==> config.mk <==
export PLATFORM = asap7
export DESIGN_NAME = mem_arbiter_flat
export DESIGN_NICKNAME = d
export VERILOG_FILES = /design/src/rtl/mem_arbiter_if.sv /design/src/rtl/mem_arbiter.sv /design/src/flat_wrapper.sv
export SDC_FILE = /design/constraint.sdc
export NUM_CORES = 1
export LEC_CHECK = 0
export ABC_CLOCK_PERIOD_IN_PS = 430
export BUFFER_PORTS_ARGS = -buffer_cell BUFx3_ASAP7_75t_R
export CAP_MARGIN = 25
export CORE_ASPECT_RATIO = 0.5
export CORE_MARGIN = 1
export CORE_UTILIZATION = 25
export CORNER = BC
export DETAILED_ROUTE_END_ITERATION = 10
export PLACE_DENSITY_LB_ADDON = 0.2
export RECOVER_POWER = 25
export SLEW_MARGIN = 20
export SYNTH_ARGS = -nofsm -noshare
export SYNTH_HDL_FRONTEND = slang
export SYNTH_SLANG_ARGS = --single-unit
==> constraint.sdc <==
# times in ps, capacitances in fF
create_clock -name clk -period 430 [get_ports clk]
set_input_delay 43 -clock clk [delete_from_list [all_inputs] [get_ports clk]]
set_output_delay 43 -clock clk [all_outputs]
set_load 3 [all_outputs]
==> src/rtl/mem_arbiter_if.sv <==
// Bus bundle between the memory arbiter, its two requesters (fetch, load/store) and the byte RAM.
interface mem_arbiter_if;
  logic        in_fetch_ce;
  logic [31:0] in_fetch_pc;
  logic        in_flush;
  logic        out_fetch_ce;
  logic [31:0] out_fetch_instr;
  logic        in_lsb_ce;
  logic        in_lsb_wr;
  logic [1:0]  in_lsb_size;
  logic [31:0] in_lsb_addr;
  logic [31:0] in_lsb_data;
  logic        out_lsb_ce;
  logic [31:0] out_lsb_data;
  logic [7:0]  mem_din;
  logic [7:0]  mem_dout;
  logic [31:0] mem_a;
  logic        mem_wr;

  modport slave (
    input  in_fetch_ce, in_fetch_pc, in_flush,
    input  in_lsb_ce, in_lsb_wr, in_lsb_size, in_lsb_addr, in_lsb_data,
    input  mem_din,
    output out_fetch_ce, out_fetch_instr, out_lsb_ce, out_lsb_data,
    output mem_dout, mem_a, mem_wr
  );

  modport master (
    output in_fetch_ce, in_fetch_pc, in_flush,
    output in_lsb_ce, in_lsb_wr, in_lsb_size, in_lsb_addr, in_lsb_data,
    output mem_din,
    input  out_fetch_ce, out_fetch_instr, out_lsb_ce, out_lsb_data,
    input  mem_dout, mem_a, mem_wr
  );
endinterface

==> src/rtl/mem_arbiter.sv <==
// Arbitrates instruction fetch and load/store onto a byte-wide RAM; LSB has priority,
// transactions run back to back, fetches can be flushed, rdy freezes everything.
module mem_arbiter (
  input  logic           clk,
  input  logic           rst,
  input  logic           rdy,
  mem_arbiter_if.slave   bus
);
  typedef enum logic [1:0] {IDLE, READ, WRITE} state_t;

  state_t      state, state_n;
  logic [2:0]  cnt, nbytes;
  logic        own_fetch;
  logic [31:0] base, wdata, rbuf, rb_n;
  logic        fetch_pend, lsb_pend;
  logic [31:0] f_pc, l_addr, l_data;
  logic        l_wr;
  logic [1:0]  l_size;
  logic        act_q;
  logic [7:0]  din_hold, byte_in;
  logic        wr_q;
  logic [31:0] mem_a_q, fetch_instr_q, lsb_data_q;
  logic [7:0]  mem_dout_q;
  logic        fetch_ce_q, lsb_ce_q;
  logic        abort, rd_done, wr_done, free, grant_lsb, grant_fetch;
  logic        issue, capture, wr_drive;
  logic [1:0]  idx;
  logic        fetch_acc, lsb_acc;

  function automatic logic [2:0] size_bytes(input logic [1:0] s);
    case (s)
      2'd0:    return 3'd1;
      2'd1:    return 3'd2;
      default: return 3'd4;
    endcase
  endfunction

  assign fetch_acc = bus.in_fetch_ce & ~fetch_pend & ~bus.in_flush;
  assign lsb_acc   = bus.in_lsb_ce & ~lsb_pend;

  // State register
  always_ff @(posedge clk) begin
    if (rst)      state <= IDLE;
    else if (rdy) state <= state_n;
  end

  // Next-state: completion edges double as grant edges so there is no bubble
  always_comb begin
    abort       = (state == READ) && own_fetch && bus.in_flush;
    rd_done     = (state == READ) && (cnt == nbytes + 3'd1) && !abort;
    wr_done     = (state == WRITE) && (cnt == nbytes);
    free        = (state == IDLE) || rd_done || wr_done;
    grant_lsb   = free && lsb_pend;
    grant_fetch = free && !lsb_pend && fetch_pend && !bus.in_flush;
    state_n     = state;
    if (abort)                     state_n = IDLE;
    else if (grant_lsb)            state_n = l_wr ? WRITE : READ;
    else if (grant_fetch)          state_n = READ;
    else if (rd_done || wr_done)   state_n = IDLE;
  end

  // Output decode: byte issue/capture strobes and the assembled read word
  always_comb begin
    issue    = (state == READ) && (cnt < nbytes);
    capture  = (state == READ) && (cnt >= 3'd2);
    wr_drive = (state == WRITE) && (cnt < nbytes);
    idx      = cnt[1:0] - 2'd2;
    // After a stall the RAM has moved on to the held address; use the byte latched at stall entry
    byte_in  = act_q ? bus.mem_din : din_hold;
    rb_n     = rbuf;
    if (capture) rb_n[{idx, 3'b000} +: 8] = byte_in;
  end

  always_ff @(posedge clk) begin
    if (rst) begin
      cnt <= '0; nbytes <= '0; own_fetch <= 1'b0; base <= '0; wdata <= '0; rbuf <= '0;
      fetch_pend <= 1'b0; lsb_pend <= 1'b0;
      f_pc <= '0; l_addr <= '0; l_data <= '0; l_wr <= 1'b0; l_size <= '0;
      act_q <= 1'b0; din_hold <= '0; wr_q <= 1'b0;
      mem_a_q <= '0; mem_dout_q <= '0; fetch_instr_q <= '0; lsb_data_q <= '0;
      fetch_ce_q <= 1'b0; lsb_ce_q <= 1'b0;
    end else begin
      act_q <= rdy;
      if (act_q) din_hold <= bus.mem_din;
      if (rdy) begin
        fetch_pend <= bus.in_flush ? 1'b0 : ((fetch_pend & ~grant_fetch) | fetch_acc);
        lsb_pend   <= (lsb_pend & ~grant_lsb) | lsb_acc;
        if (fetch_acc) f_pc <= bus.in_fetch_pc;
        if (lsb_acc) begin
          l_wr   <= bus.in_lsb_wr;
          l_size <= bus.in_lsb_size;
          l_addr <= bus.in_lsb_addr;
          l_data <= bus.in_lsb_data;
        end

        fetch_ce_q <= rd_done & own_fetch;
        lsb_ce_q   <= (rd_done & ~own_fetch) | wr_done;
        if (rd_done &  own_fetch) fetch_instr_q <= rb_n;
        if (rd_done & ~own_fetch) lsb_data_q    <= rb_n;

        wr_q       <= wr_drive;
        mem_dout_q <= wr_drive ? wdata[{cnt[1:0], 3'b000} +: 8] : 8'h00;
        if (issue || wr_drive) mem_a_q <= base + {29'd0, cnt};

        if (grant_lsb || grant_fetch) begin
          cnt       <= '0;
          rbuf      <= '0;
          own_fetch <= grant_fetch;
          base      <= grant_fetch ? f_pc : l_addr;
          nbytes    <= grant_fetch ? 3'd4 : size_bytes(l_size);
          wdata     <= l_data;
        end else if (abort || rd_done || wr_done || state == IDLE) begin
          cnt  <= '0;
          rbuf <= rb_n;
        end else begin
          cnt  <= cnt + 3'd1;
          rbuf <= rb_n;
        end
      end
    end
  end

  assign bus.mem_wr          = wr_q & rdy;
  assign bus.mem_a           = mem_a_q;
  assign bus.mem_dout        = mem_dout_q;
  assign bus.out_fetch_ce    = fetch_ce_q;
  assign bus.out_fetch_instr = fetch_instr_q;
  assign bus.out_lsb_ce      = lsb_ce_q;
  assign bus.out_lsb_data    = lsb_data_q;
endmodule

==> src/flat_wrapper.sv <==
// flat-port wrapper written by rule: the top's interface ports become plain ports
module mem_arbiter_flat 
  (clk, rst, rdy, bus_in_fetch_ce, bus_in_fetch_pc, bus_in_flush, bus_in_lsb_ce, bus_in_lsb_wr, bus_in_lsb_size, bus_in_lsb_addr, bus_in_lsb_data, bus_mem_din, bus_out_fetch_ce, bus_out_fetch_instr, bus_out_lsb_ce, bus_out_lsb_data, bus_mem_dout, bus_mem_a, bus_mem_wr);
  mem_arbiter_if bus_i ();
  input  logic clk;
  input  logic rst;
  input  logic rdy;
  input wire logic [$bits(bus_i.in_fetch_ce)-1:0] bus_in_fetch_ce;
  input wire logic [$bits(bus_i.in_fetch_pc)-1:0] bus_in_fetch_pc;
  input wire logic [$bits(bus_i.in_flush)-1:0] bus_in_flush;
  input wire logic [$bits(bus_i.in_lsb_ce)-1:0] bus_in_lsb_ce;
  input wire logic [$bits(bus_i.in_lsb_wr)-1:0] bus_in_lsb_wr;
  input wire logic [$bits(bus_i.in_lsb_size)-1:0] bus_in_lsb_size;
  input wire logic [$bits(bus_i.in_lsb_addr)-1:0] bus_in_lsb_addr;
  input wire logic [$bits(bus_i.in_lsb_data)-1:0] bus_in_lsb_data;
  input wire logic [$bits(bus_i.mem_din)-1:0] bus_mem_din;
  output wire logic [$bits(bus_i.out_fetch_ce)-1:0] bus_out_fetch_ce;
  output wire logic [$bits(bus_i.out_fetch_instr)-1:0] bus_out_fetch_instr;
  output wire logic [$bits(bus_i.out_lsb_ce)-1:0] bus_out_lsb_ce;
  output wire logic [$bits(bus_i.out_lsb_data)-1:0] bus_out_lsb_data;
  output wire logic [$bits(bus_i.mem_dout)-1:0] bus_mem_dout;
  output wire logic [$bits(bus_i.mem_a)-1:0] bus_mem_a;
  output wire logic [$bits(bus_i.mem_wr)-1:0] bus_mem_wr;
  assign bus_i.in_fetch_ce = bus_in_fetch_ce;
  assign bus_i.in_fetch_pc = bus_in_fetch_pc;
  assign bus_i.in_flush = bus_in_flush;
  assign bus_i.in_lsb_ce = bus_in_lsb_ce;
  assign bus_i.in_lsb_wr = bus_in_lsb_wr;
  assign bus_i.in_lsb_size = bus_in_lsb_size;
  assign bus_i.in_lsb_addr = bus_in_lsb_addr;
  assign bus_i.in_lsb_data = bus_in_lsb_data;
  assign bus_i.mem_din = bus_mem_din;
  assign bus_out_fetch_ce = bus_i.out_fetch_ce;
  assign bus_out_fetch_instr = bus_i.out_fetch_instr;
  assign bus_out_lsb_ce = bus_i.out_lsb_ce;
  assign bus_out_lsb_data = bus_i.out_lsb_data;
  assign bus_mem_dout = bus_i.mem_dout;
  assign bus_mem_a = bus_i.mem_a;
  assign bus_mem_wr = bus_i.mem_wr;
  mem_arbiter u_core (.clk(clk), .rst(rst), .rdy(rdy), .bus(bus_i));
endmodule
==> insert_results.sql, run 1 <==
INSERT INTO impl_metrics (metric_group, metric, value, unit) VALUES
('run_status', 'status', 'complete, no violations', ''),
('synthesis', 'most_area_consuming_cells_after_synthesis', 'DFFHQNx1_ASAP7_75t_R (43%), OA211x2_ASAP7_75t_R (11%), NAND2x1_ASAP7_75t_R (7.9%)', ''),
('power_and_ir_drop', 'power.static_leakage', '167', 'nW'),
('synthesis', 'synth.avg_cell_area', '0.131', 'sq um'),
('die', 'pin_count', '220', ''),
('timing', 'fin_crit_sh', '0.765', ''),
('timing', 'final.setup_skew', '7.47', 'ps'),
('synthesis', 'post_synth_inst_count', '1683', ''),
('die', 'die_width', '44.0', 'um'),
('clock_tree', 'ctsHoldBuffers', '197', ''),
('placement', 'detailedPlacementHpwl', '3850', 'um'),
('critical_path', 'setup.worst_path.start_class', 'register', ''),
('finish', 'final-seq-area', '93.9', 'sq um'),
('timing', 'hold_violations', '0', ''),
('synthesis', 'synth_top_cell_area_share', '0.426', ''),
('synthesis', 'synth_top_area_cell', 'DFFHQNx1_ASAP7_75t_R', ''),
('finish', 'multi_input_comb_area', '106', 'sq um'),
('power_and_ir_drop', 'p_per_area', '9310', 'mW/mm^2'),
('timing', 'tns', '0', 'ps'),
('timing', 'final_period_minus_worst_setup_slack', '329', 'ps'),
('synthesis', 'ys_seq_elements', '322', ''),
('synthesis', 'total_standard_cell_area_after_synthesis', '220', 'sq um'),
('drt', 'drt-initial-drc-count', '408', ''),
('drt', 'post_drt_wl_per_cell', '2.58', 'um'),
('die', 'core_footprint', '871', 'sq um'),
('timing', 'grt_setup_unrepaired', 'no', ''),
('critical_path', 'timing.setup.critical_path_class', 'reg -> reg', ''),
('timing', 'report.final.slew_viol_count', '0', ''),
('finish', 'layout-area-overhead-vs-synth', '16.6', '%'),
('critical_path', 'worst-endpoint-required', '489', 'ps'),
('drt', 'dr_total_vias', '16000', ''),
('timing', 'fmax', '3.04', 'GHz'),
('placement', 'place_area', '236', 'sq um'),
('power_and_ir_drop', 'switchingPower', '0.604', 'mW'),
('clock_tree', 'clk_pin_slew', '15', 'ps'),
('critical_path', 'timing.critical_path.buf_inv', '1', ''),
('finish', 'finish.instance_area', '257', 'sq um'),
('drt', 'ant_nets', '0', ''),
('global_route', 'first_global_vias', '15100', ''),
('finish', 'n_fill_cell', '4071', ''),
('global_route', 'grt-ovfl-total', '0', ''),
('critical_path', 'setup.worst_path.end_class', 'register', ''),
('critical_path', 'arrival', '388', 'ps'),
('finish', 'finish.utilization', '0.295', ''),
('die', 'floorplan.rows', '77', ''),
('clock_tree', 'cts_root_buf', 'BUFx8_ASAP7_75t_R', ''),
('finish', 'post_route_cells_drive_above_1_share', '0.420', ''),
('power_and_ir_drop', 'clockPowerShare', '0.369', ''),
('drt', 'firstDrtPassIters', '4', ''),
('power_and_ir_drop', 'intPower', '1.79', 'mW'),
('timing', 'setup_viol', '0', ''),
('clock_tree', 'cts_tree', 'done', ''),
('power_and_ir_drop', 'comb_power_share', '0.125', ''),
('drt', 'total_wirelength', '5710', 'um'),
('global_route', 'grt_max_degree', '76', ''),
('die', 'start_util', '0.253', ''),
('drt', 'route.detailed.drc', '0', ''),
('clock_tree', 'cts_setup_buffers', '0', ''),
('clock_tree', 'clockBufferDepth', '3', ''),
('min_path', 'holdCritPathClass', 'in -> reg', ''),
('critical_path', 'worst_path_dominant_cell_family', 'simple AND/OR/NAND/NOR gates', ''),
('clock_tree', 'htree_levels', '1', ''),
('placement', 'gp_congestion', '0.541', ''),
('synthesis', 'postSynthNetCount', '1797', ''),
('power_and_ir_drop', 'peakVddDrop', '3530', 'uV'),
('placement', 'port-buffer-count', '219', ''),
('clock_tree', 'cts_made_buffers', '18', ''),
('timing', 'worst_slew_pin_slew', '295', 'ps'),
('critical_path', 'crit_path_max_incr_delay', '88', 'ps'),
('power_and_ir_drop', 'power_frac_seq', '0.507', ''),
('drt', 'via_per_inst', '7.23', '');
-- final cells by class --
| class | count | share of cell area |
|---|---|---|
| well taps | 193 | 0.0219 |
| multi-input cells | 1003 | 0.411 |
| inverters | 216 | 0.0370 |
| clock inverters | 5 | 0.00272 |
| clock buffers | 27 | 0.0266 |
| repair buffers | 444 | 0.135 |
| flip-flops and latches | 322 | 0.366 |
-- synth_stat cells (all sizes together) --
cell type,instances
BUF,142
AO22,5
NOR2,86
AOI21,2
XNOR2,10
NAND3,2
AO211,2
DFFHQN,322
AO31,1
OAI22,2
OA21,72
INV,216
FA,1
AOI22,1
OA31,5
NOR3,1
XOR2,5
OR5,6
AOI221,1
AO32,40
OA211,207
OR2,10
AOI211,54
AND3,48
AND4,11
AO21,93
AND2,52
NAND2,199
OA22,1
OR3,53
AND5,3
OR4,18
OAI21,4
AO221,8
-- cells by family (layout without fill, tap and decap cells) --
group,count (synthesis),in the layout,synth area share
AO/OA/AOI/OAI,498,498,0.267
adder cells (fa/ha/maj),1,1,0.000927
buffers and inverters,358,692,0.0947
AND/OR/NAND/NOR,489,489,0.200
XOR/XNOR,15,15,0.0111
flip-flops,322,322,0.426
-- metal layers --
layer	global-route usage	vias up	wire length (um)
M6	0	0	0
M5	0.0151	0	212
M1	-	6401	-
M2	0.154	8818	2440
M3	0.137	540	2800
M7	0	-	0
M4	0.0140	219	247
-- power by group through the flow --
stage               logic, mW  clock network [mW]  registers (mW)
floorplan               0.211                   0            1.24
global placement        0.259                   0            1.25
detailed placement      0.259                   0            1.25
CTS                     0.299               0.901            1.21
global route            0.315               0.931            1.21
finish                  0.298               0.881            1.21
-- sequential cells by signal, summed over array words and instances, names as in the netlist, 2 cells and up --
name / flops
u_core.l_data: 32
u_core.state: 2
u_core.bus.mem_dout: 8
u_core.rbuf: 32
u_core.l_size: 2
u_core.din_hold: 8
u_core.wdata: 32
u_core.bus.mem_a: 32
u_core.cnt: 3
u_core.l_addr: 32
u_core.nbytes: 3
u_core.f_pc: 32
u_core.base: 32
u_core.bus.out_lsb_data: 32
u_core.bus.out_fetch_instr: 32
-- stage by stage --
stage	cells	setup WS [ps]	total power [mW]
floorplan	1683	186	1.45
global placement	1980	103	1.51
detailed placement	1980	104	1.51
CTS	2209	103	2.41
global route	2210	83.9	2.46
finish	2210	101	2.39
-- path summary, 6_finish.rpt --
kind / startpoint / endpoint / cells after the start
hold / removal: bus_mem_din[3] / u_core.din_hold[3] / 4
setup / recovery: u_core.cnt[0] / u_core.wdata[21] / 5
setup reg to reg: u_core.cnt[0] / u_core.wdata[21] / 5
hold reg to reg: u_core.wdata[11] / u_core.wdata[11] / 1
-- worst register-to-register path: stages, from the launching register on --
cell                  delay, ps
DFFHQNx1_ASAP7_75t_R         88
INVx1_ASAP7_75t_R            55
AND5x1_ASAP7_75t_R           31
OR4x2_ASAP7_75t_R            38
NAND2x2_ASAP7_75t_R          60
OA211x2_ASAP7_75t_R          47
-- layout by cell type (no fill, tap or decap), types with 3 or more instances in the layout --
cell	Yosys	routed
DFFHQNx1_ASAP7_75t_R	322	322
BUFx2_ASAP7_75t_R	113	299
INVx1_ASAP7_75t_R	214	213
OA211x2_ASAP7_75t_R	207	207
NAND2x1_ASAP7_75t_R	198	198
BUFx3_ASAP7_75t_R	18	144
AO21x1_ASAP7_75t_R	93	93
NOR2x1_ASAP7_75t_R	86	86
OA21x2_ASAP7_75t_R	72	72
AOI211x1_ASAP7_75t_R	54	54
OR3x1_ASAP7_75t_R	53	52
AND2x2_ASAP7_75t_R	50	50
AND3x1_ASAP7_75t_R	47	45
AO32x1_ASAP7_75t_R	40	40
OR4x1_ASAP7_75t_R	18	17
BUFx16f_ASAP7_75t_R	0	15
OR2x2_ASAP7_75t_R	10	10
AND4x1_ASAP7_75t_R	10	10
XNOR2x2_ASAP7_75t_R	8	8
AO221x1_ASAP7_75t_R	8	8
OR5x1_ASAP7_75t_R	6	6
OA31x2_ASAP7_75t_R	5	5
AO22x1_ASAP7_75t_R	5	5
BUFx12_ASAP7_75t_R	0	5
INVx3_ASAP7_75t_R	0	4
XOR2x2_ASAP7_75t_R	4	4
OAI21x1_ASAP7_75t_R	4	4
BUFx6f_ASAP7_75t_R	10	4
AND5x1_ASAP7_75t_R	3	3
BUFx8_ASAP7_75t_R	0	3
Power figures use the tool's default switching activity.
==> run 2: changes to the inputs <==
--- a/config.mk
+++ b/config.mk
@@ -5,7 +5,7 @@
 export SDC_FILE = /design/constraint.sdc
 export NUM_CORES = 1
 export LEC_CHECK = 0
-export ABC_CLOCK_PERIOD_IN_PS = 430
+export ABC_CLOCK_PERIOD_IN_PS = 330
 export BUFFER_PORTS_ARGS = -buffer_cell BUFx3_ASAP7_75t_R
 export CAP_MARGIN = 25
 export CORE_ASPECT_RATIO = 0.5
==> constraint.sdc (replaced) <==
# times in ps, capacitances in fF
create_clock -name clk -period 330 [get_ports clk]
set_input_delay 33 -clock clk [delete_from_list [all_inputs] [get_ports clk]]
set_output_delay 33 -clock clk [all_outputs]
set_load 3 [all_outputs]
==> run 2 against run 1 <==
Against the previous run: clock power rose by 27%; critical path depth increased by 2; sequential share of layout area down 1.1 points; count of clock-buffer cells in the layout is 2 lower; die area stayed put; worst setup slack worse by 67 ps; critical path type unchanged; critical endpoint unchanged; largest cell class unchanged.
==> insert_results.sql, run 2 (synthesized netlist as in run 1, its figures left out) <==
INSERT INTO impl_metrics (metric_group, metric, value, unit) VALUES
('drt', 'total_wirelength', '5780', 'um'),
('critical_path', 'setup.worst_path.end', 'u_core.wdata[21]', ''),
('die', 'die-area', '0.00101', 'sq mm'),
('global_route', 'grt_max_degree', '84', ''),
('timing', 'final_period_minus_worst_setup_slack', '296', 'ps'),
('critical_path', 'count_of_cells_along_the_worst_register_to_register_path', '7', ''),
('drt', 'via_per_inst', '7.13', ''),
('critical_path', 'r2r-end', 'u_core.wdata[21]', ''),
('finish', 'n_fill_cell', '4166', ''),
('global_route', 'first_global_vias', '15700', ''),
('timing', 'fin_crit_sh', '0.896', ''),
('global_route', 'grtUsagem2', '0.154', ''),
('power_and_ir_drop', 'peakVddDrop', '4390', 'uV'),
('job', 'max_cap_violations', '0', ''),
('clock_tree', 'clk_pin_slew', '16', 'ps'),
('critical_path', 'timing.critical_path.from', 'u_core.cnt[0]', ''),
('finish', 'mostFrequentLayoutCell', 'BUFx2_ASAP7_75t_R', ''),
('power_and_ir_drop', 'p_per_area', '11700', 'mW/mm^2'),
('clock_tree', 'ctsHoldBuffers', '292', ''),
('critical_path', 'regToRegStartpoint', 'u_core.cnt[0]', ''),
('clock_tree', 'cts_tree', 'done', ''),
('clock_tree', 'cts_setup_buffers', '0', ''),
('power_and_ir_drop', 'power.static_leakage', '174', 'nW'),
('global_route', 'gr-usage-m4', '0.0130', ''),
('timing', 'final.setup_skew', '8.57', 'ps'),
('timing', 'setup_viol', '0', ''),
('drt', 'route.detailed.drc', '0', ''),
('critical_path', 'crit_path_max_incr_delay', '53', 'ps'),
('power_and_ir_drop', 'total_power', '3.11', 'mW'),
('finish', 'final-seq-area', '93.9', 'sq um'),
('die', 'floorplan.rows', '77', ''),
('clock_tree', 'htree_levels', '1', ''),
('die', 'fp.dieH', '23.0', 'um'),
('clock_tree', 'post_cts.resized_instances', '0', ''),
('timing', 'grt_setup_unrepaired', 'no', ''),
('drt', 'firstDrtPassIters', '4', ''),
('placement', 'detailedPlacementHpwl', '3850', 'um'),
('global_route', 'most_used_routing_layer', 'M2', ''),
('critical_path', 'reg2reg_setup_slack', '34', 'ps'),
('critical_path', 'worst_path_dominant_cell_family', 'simple AND/OR/NAND/NOR gates', ''),
('finish', 'insertedDiodeCount', '0', ''),
('timing', 'worst_slew_pin_slew', '182', 'ps'),
('critical_path', 'arrival', '357', 'ps'),
('clock_tree', 'cts_made_buffers', '18', ''),
('critical_path', 'worst-path-max-fanout', '42', ''),
('drt', 'ant_nets', '0', ''),
('global_route', 'gr-usage-m3', '0.141', ''),
('clock_tree', 'clk-insertion-delay-late', '72', 'ps'),
('clock_tree', 'clockBufferDepth', '3', ''),
('critical_path', 'timing.setup.critical_path_class', 'reg -> reg', ''),
('critical_path', 'worst-endpoint-required', '391', 'ps'),
('finish', 'post_route_cells_drive_above_1_share', '0.449', ''),
('die', 'pin_count', '220', ''),
('finish', 'commonest_non_fill_non_tap_cells_in_the_layout', 'BUFx2_ASAP7_75t_R (395), DFFHQNx1_ASAP7_75t_R (322), INVx1_ASAP7_75t_R (214), OA211x2_ASAP7_75t_R (207), NAND2x1_ASAP7_75t_R (198)', ''),
('global_route', 'grt_util_all_layers', '0.0669', ''),
('global_route', 'grt-ovfl-total', '0', ''),
('critical_path', 'cp_slowest_cell', 'OR4x2_ASAP7_75t_R', ''),
('placement', 'port-buffer-count', '219', ''),
('clock_tree', 'clock-sinks', '322', ''),
('critical_path', 'setup.worst_path.end_class', 'register', ''),
('finish', 'multi_input_comb_area', '106', 'sq um'),
('timing', 'report.final.slew_viol_count', '0', ''),
('timing', 'hold_violations', '0', ''),
('run_status', 'status', 'complete, no violations', ''),
('finish', 'finish.utilization', '0.304', ''),
('placement', 'post-place-ws', '37.2', 'ps'),
('timing', 'timing.max_slew.rel_slack', '0.430', ''),
('clock_tree', 'cts_root_buf', 'BUFx8_ASAP7_75t_R', ''),
('die', 'die_width', '44.0', 'um'),
('drt', 'post_drt_wl_per_cell', '2.50', 'um'),
('placement', 'gp_congestion', '0.545', ''),
('global_route', 'grt_pass1_wl', '8680', 'um'),
('finish', 'nNetsFinal', '2227', ''),
('timing', 'fmax', '3.38', 'GHz'),
('die', 'core_footprint', '871', 'sq um'),
('critical_path', 'total_number_of_cells_along_the_worst_setup_path', '7', ''),
('min_path', 'holdCritPathClass', 'in -> reg', ''),
('die', 'start_util', '0.253', ''),
('timing', 'tns', '0', 'ps'),
('critical_path', 'timing.critical_path.buf_inv', '3', ''),
('timing', 'layout_setup_ws', '34.3', 'ps'),
('critical_path', 'path_cells', 'BUFx3 -> INVx1 -> AND5x1 -> OR4x2 -> NAND2x2 -> BUFx6f -> OA211x2', ''),
('drt', 'drt-initial-drc-count', '365', ''),
('drt', 'dr_total_vias', '16500', ''),
('critical_path', 'setup.worst_path.start_class', 'register', ''),
('finish', 'layout-area-overhead-vs-synth', '20.3', '%');
[run 2: cell types whose count changed in the layout (fill, tap and decap cells not counted), sizes merged]
cell  before  now
BUF      471  577
[run 2: worst reg2reg max path, delay by kind of cell (launching register included)]
kind	cells	stage delay [ps]
buffers and inverters	3	96
DFF	1	41
AOI/OAI and AO/OA	1	45
and+or+nand+nor	3	106
[run 2: layout make-up]
class | count | area share
clock buffers | 25 | 0.0242
clock inverters | 5 | 0.00275
inverters | 216 | 0.0358
multi-input cells | 1003 | 0.398
flip-flops and latches | 322 | 0.354
well taps | 193 | 0.0212
repair buffers | 552 | 0.163
[run 2: how the worst min path moves through the flow]
stage / cells past startpoint / end / start
2_1_floorplan: 1 / u_core.wdata[0] / u_core.wdata[0]
3_3_place_gp: 1 / u_core.wdata[0] / u_core.wdata[0]
3_5_place_dp: 1 / u_core.wdata[7] / u_core.wdata[7]
4_1_cts: 4 / u_core.l_addr[6] / bus_in_lsb_addr[6]
5_1_grt: 4 / u_core.l_data[31] / bus_in_lsb_data[31]
6_report: 4 / u_core.l_addr[2] / bus_in_lsb_addr[2]
[run 2: routing by layer]
metal	routed length, um	up-vias
M1	-	6616
M2	2470	9105
M3	2860	592
M4	248	211
M5	205	0
M6	0	0
M7	0	-
[run 2: report_power, final]
| part | total, mW | switching [mW] | leakage, nW | internal (mW) |
|---|---|---|---|---|
| sequential | 1.57 | 0.0354 | 52.8 | 1.54 |
| clock | 1.12 | 0.561 | 6.76 | 0.556 |
| combinational | 0.421 | 0.203 | 115 | 0.218 |
[run 2: per-stage QoR]
stage / hold WS [ps] / cells / instance area [sq um]
6_report: 5.48 / 2316 / 265
5_1_grt: 0.0348 / 2316 / 265
4_1_cts: 0.105 / 2311 / 266
3_5_place_dp: 40.6 / 1989 / 238
3_3_place_gp: 40.7 / 1989 / 238
2_1_floorplan: 39.4 / 1683 / 220
==> run 3: changes to the inputs <==
--- a/config.mk
+++ b/config.mk
@@ -14,7 +14,7 @@
 export CORNER = BC
 export DETAILED_ROUTE_END_ITERATION = 10
 export PLACE_DENSITY_LB_ADDON = 0.2
-export RECOVER_POWER = 25
+export RECOVER_POWER = 100
 export SLEW_MARGIN = 20
 export SYNTH_ARGS = -nofsm -noshare
 export SYNTH_HDL_FRONTEND = slang
==> constraint.sdc (replaced) <==
# times in ps, capacitances in fF
create_clock -name clk -period 330 [get_ports clk]
set_input_delay 16.5 -clock clk [delete_from_list [all_inputs] [get_ports clk]]
set_output_delay 16.5 -clock clk [all_outputs]
set_load 3 [all_outputs]
==> run 3 against run 2 <==
Against the previous run: clock skew decreased by 2.1 ps; register-to-register slack got worse by 3 ps; fmax decreased by 1.1%; die area unchanged; via count increased by 3.4%; final cell count increased by 5.9%; combinational power increased by 7.6%; sequential share of layout area decreased by 1.2 points; final area increased by 3.5%; sequential power about the same; count of clock-buffer cells in the layout increased by 2; largest cell class unchanged.
==> insert_results.sql, run 3 (synthesized netlist as in run 1, its figures left out) <==
INSERT INTO impl_metrics (metric_group, metric, value, unit) VALUES
('run_status', 'status', 'complete, no violations', ''),
('critical_path', 'arrival', '363', 'ps'),
('critical_path', 'setup.worst_path.end_class', 'register', ''),
('drt', 'ant_nets', '0', ''),
('power_and_ir_drop', 'comb_power_share', '0.143', ''),
('die', 'die-area', '0.00101', 'sq mm'),
('clock_tree', 'cts_made_buffers', '18', ''),
('power_and_ir_drop', 'total_power', '3.17', 'mW'),
('finish', 'final-seq-area', '93.9', 'sq um'),
('timing', 'worst_slew_pin_slew', '214', 'ps'),
('finish', 'nNetsFinal', '2362', ''),
('timing', 'grt_setup_unrepaired', 'no', ''),
('finish', 'layout-area-overhead-vs-synth', '24.5', '%'),
('power_and_ir_drop', 'clockPowerShare', '0.359', ''),
('drt', 'firstDrtPassIters', '4', ''),
('timing', 'report.final.slew_viol_count', '0', ''),
('critical_path', 'setup.worst_path.start_class', 'register', ''),
('timing', 'final_period_minus_worst_setup_slack', '299', 'ps'),
('die', 'die_width', '44.0', 'um'),
('placement', 'place_area', '238', 'sq um'),
('die', 'fp.dieH', '23.0', 'um'),
('finish', 'finish.instance_area', '274', 'sq um'),
('power_and_ir_drop', 'p_sw_frac', '0.252', ''),
('die', 'start_util', '0.253', ''),
('global_route', 'grt_max_degree', '79', ''),
('clock_tree', 'clk-insertion-delay-late', '72', 'ps'),
('placement', 'detailedPlacementHpwl', '3900', 'um'),
('critical_path', 'timing.setup.critical_path_class', 'reg -> reg', ''),
('clock_tree', 'clockBufferDepth', '3', ''),
('drt', 'drt-initial-drc-count', '308', ''),
('placement', 'gp_congestion', '0.543', ''),
('power_and_ir_drop', 'switchingPower', '0.799', 'mW'),
('global_route', 'grt-ovfl-total', '0', ''),
('die', 'pin_count', '220', ''),
('drt', 'total_wirelength', '5960', 'um'),
('placement', 'port-buffer-count', '219', ''),
('finish', 'commonest_non_fill_non_tap_cells_in_the_layout', 'BUFx2_ASAP7_75t_R (556), DFFHQNx1_ASAP7_75t_R (322), INVx1_ASAP7_75t_R (214), OA211x2_ASAP7_75t_R (207), NAND2x1_ASAP7_75t_R (198)', ''),
('power_and_ir_drop', 'intPower', '2.37', 'mW'),
('finish', 'mostFrequentLayoutCell', 'BUFx2_ASAP7_75t_R', ''),
('timing', 'final.setup_skew', '6.43', 'ps'),
('timing', 'setup_viol', '0', ''),
('finish', 'insertedDiodeCount', '0', ''),
('finish', 'fin_cells', '2452', ''),
('timing', 'hold_violations', '0', ''),
('power_and_ir_drop', 'power_frac_seq', '0.498', ''),
('finish', 'multi_input_comb_area', '106', 'sq um'),
('finish', 'post_route_cells_drive_above_1_share', '0.481', ''),
('critical_path', 'worst-endpoint-required', '394', 'ps'),
('min_path', 'holdCritPathClass', 'in -> reg', ''),
('drt', 'via_per_inst', '6.97', ''),
('power_and_ir_drop', 'peakVddDrop', '4820', 'uV'),
('drt', 'post_drt_wl_per_cell', '2.43', 'um'),
('clock_tree', 'clock-sinks', '322', ''),
('timing', 'tns', '0', 'ps'),
('job', 'max_cap_violations', '0', ''),
('clock_tree', 'cts_tree', 'done', ''),
('placement', 'post-place-ws', '42.1', 'ps'),
('timing', 'timing.max_slew.rel_slack', '0.330', ''),
('timing', 'fmax', '3.35', 'GHz'),
('clock_tree', 'htree_levels', '1', ''),
('clock_tree', 'post_cts.resized_instances', '0', ''),
('timing', 'fin_crit_sh', '0.906', ''),
('finish', 'n_fill_cell', '4223', ''),
('clock_tree', 'clk_pin_slew', '14', 'ps'),
('drt', 'route.detailed.drc', '0', ''),
('die', 'floorplan.rows', '77', ''),
('critical_path', 'worst-path-max-fanout', '22', ''),
('global_route', 'first_global_vias', '16400', ''),
('clock_tree', 'cts_root_buf', 'BUFx8_ASAP7_75t_R', ''),
('power_and_ir_drop', 'p_per_area', '11600', 'mW/mm^2'),
('timing', 'layout_setup_ws', '31.1', 'ps'),
('die', 'core_footprint', '871', 'sq um'),
('power_and_ir_drop', 'power.static_leakage', '179', 'nW'),
('drt', 'dr_total_vias', '17100', ''),
('placement', 'dp_cells', '1992', ''),
('global_route', 'grt_pass1_wl', '8950', 'um'),
('global_route', 'grt_util_all_layers', '0.0688', '');
==> run 3: cell count changes in the layout (fill, tap and decap cells not counted), moves of 2 or more <==
cell | previous run | this run
BUFx2_ASAP7_75t_R | 395 | 556
BUFx6f_ASAP7_75t_R | 13 | 7
BUFx3_ASAP7_75t_R | 146 | 127
BUFx12_ASAP7_75t_R | 3 | 1
AND3x2_ASAP7_75t_R | 2 | 0
AND3x1_ASAP7_75t_R | 45 | 47
==> run 3: layer usage <==
layer | share of wire | wire length, um | global-route usage
M5 | 0.035 | 210 | 0.0159
M6 | 0 | 0 | 0
M2 | 0.42 | 2510 | 0.158
M7 | 0 | 0 | 0
M3 | 0.50 | 2980 | 0.146
M4 | 0.044 | 260 | 0.0125
==> run 3: area by class of cell <==
type / count / area share
clock inverter: 4 / 0.00133
clock buffer: 27 / 0.0252
timing repair buffer: 687 / 0.191
inverter: 216 / 0.0346
multi-input combinational: 1003 / 0.385
sequential: 322 / 0.342
tap: 193 / 0.0205
==> run 3: path summary, 6_finish.rpt <==
kind                                   endpoint  slack, ps               start  depth (start not counted)
setup reg to reg  u_core.bus.out_fetch_instr[4]         31       u_core.cnt[0]                          7
setup / recovery  u_core.bus.out_fetch_instr[4]         31       u_core.cnt[0]                          7
hold reg to reg                 u_core.wdata[6]         41     u_core.wdata[6]                          1
hold / removal                   u_core.f_pc[1]          5  bus_in_fetch_pc[1]                          5
==> run 3: metrics by stage <==
stage	hold slack, ps	utilization
detailed placement	38.2	0.273
finish	5.46	0.315
CTS	-2.95	0.315
global placement	38.1	0.273
global route	0.100	0.315
floorplan	25.5	-
==> run 3: what timing repair did <==
| item | CTS | global route |
|---|---|---|
| setup buffers | 0 | 0 |
| hold endpoints to repair | 142 | 24 |
| hold buffers | 405 | 24 |
==> run 3: power by group through the flow <==
| stage | Clock, mW | Combinational (mW) | Sequential [mW] |
|---|---|---|---|
| floorplan | 0 | 0.275 | 1.62 |
| global placement | 0 | 0.342 | 1.63 |
| detailed placement | 0 | 0.341 | 1.63 |
| CTS | 1.16 | 0.451 | 1.58 |
| global route | 1.20 | 0.478 | 1.58 |
| finish | 1.14 | 0.453 | 1.58 |
==> run 3: worst max-delay path: stages, from the launching register on <==
cell and delay, ps:
DFFHQNx1_ASAP7_75t_R 61, BUFx3_ASAP7_75t_R 32, XOR2x2_ASAP7_75t_R 29, AND4x1_ASAP7_75t_R 24, AND3x1_ASAP7_75t_R 50, BUFx2_ASAP7_75t_R 49, NAND2x1_ASAP7_75t_R 11, OA211x2_ASAP7_75t_R 28
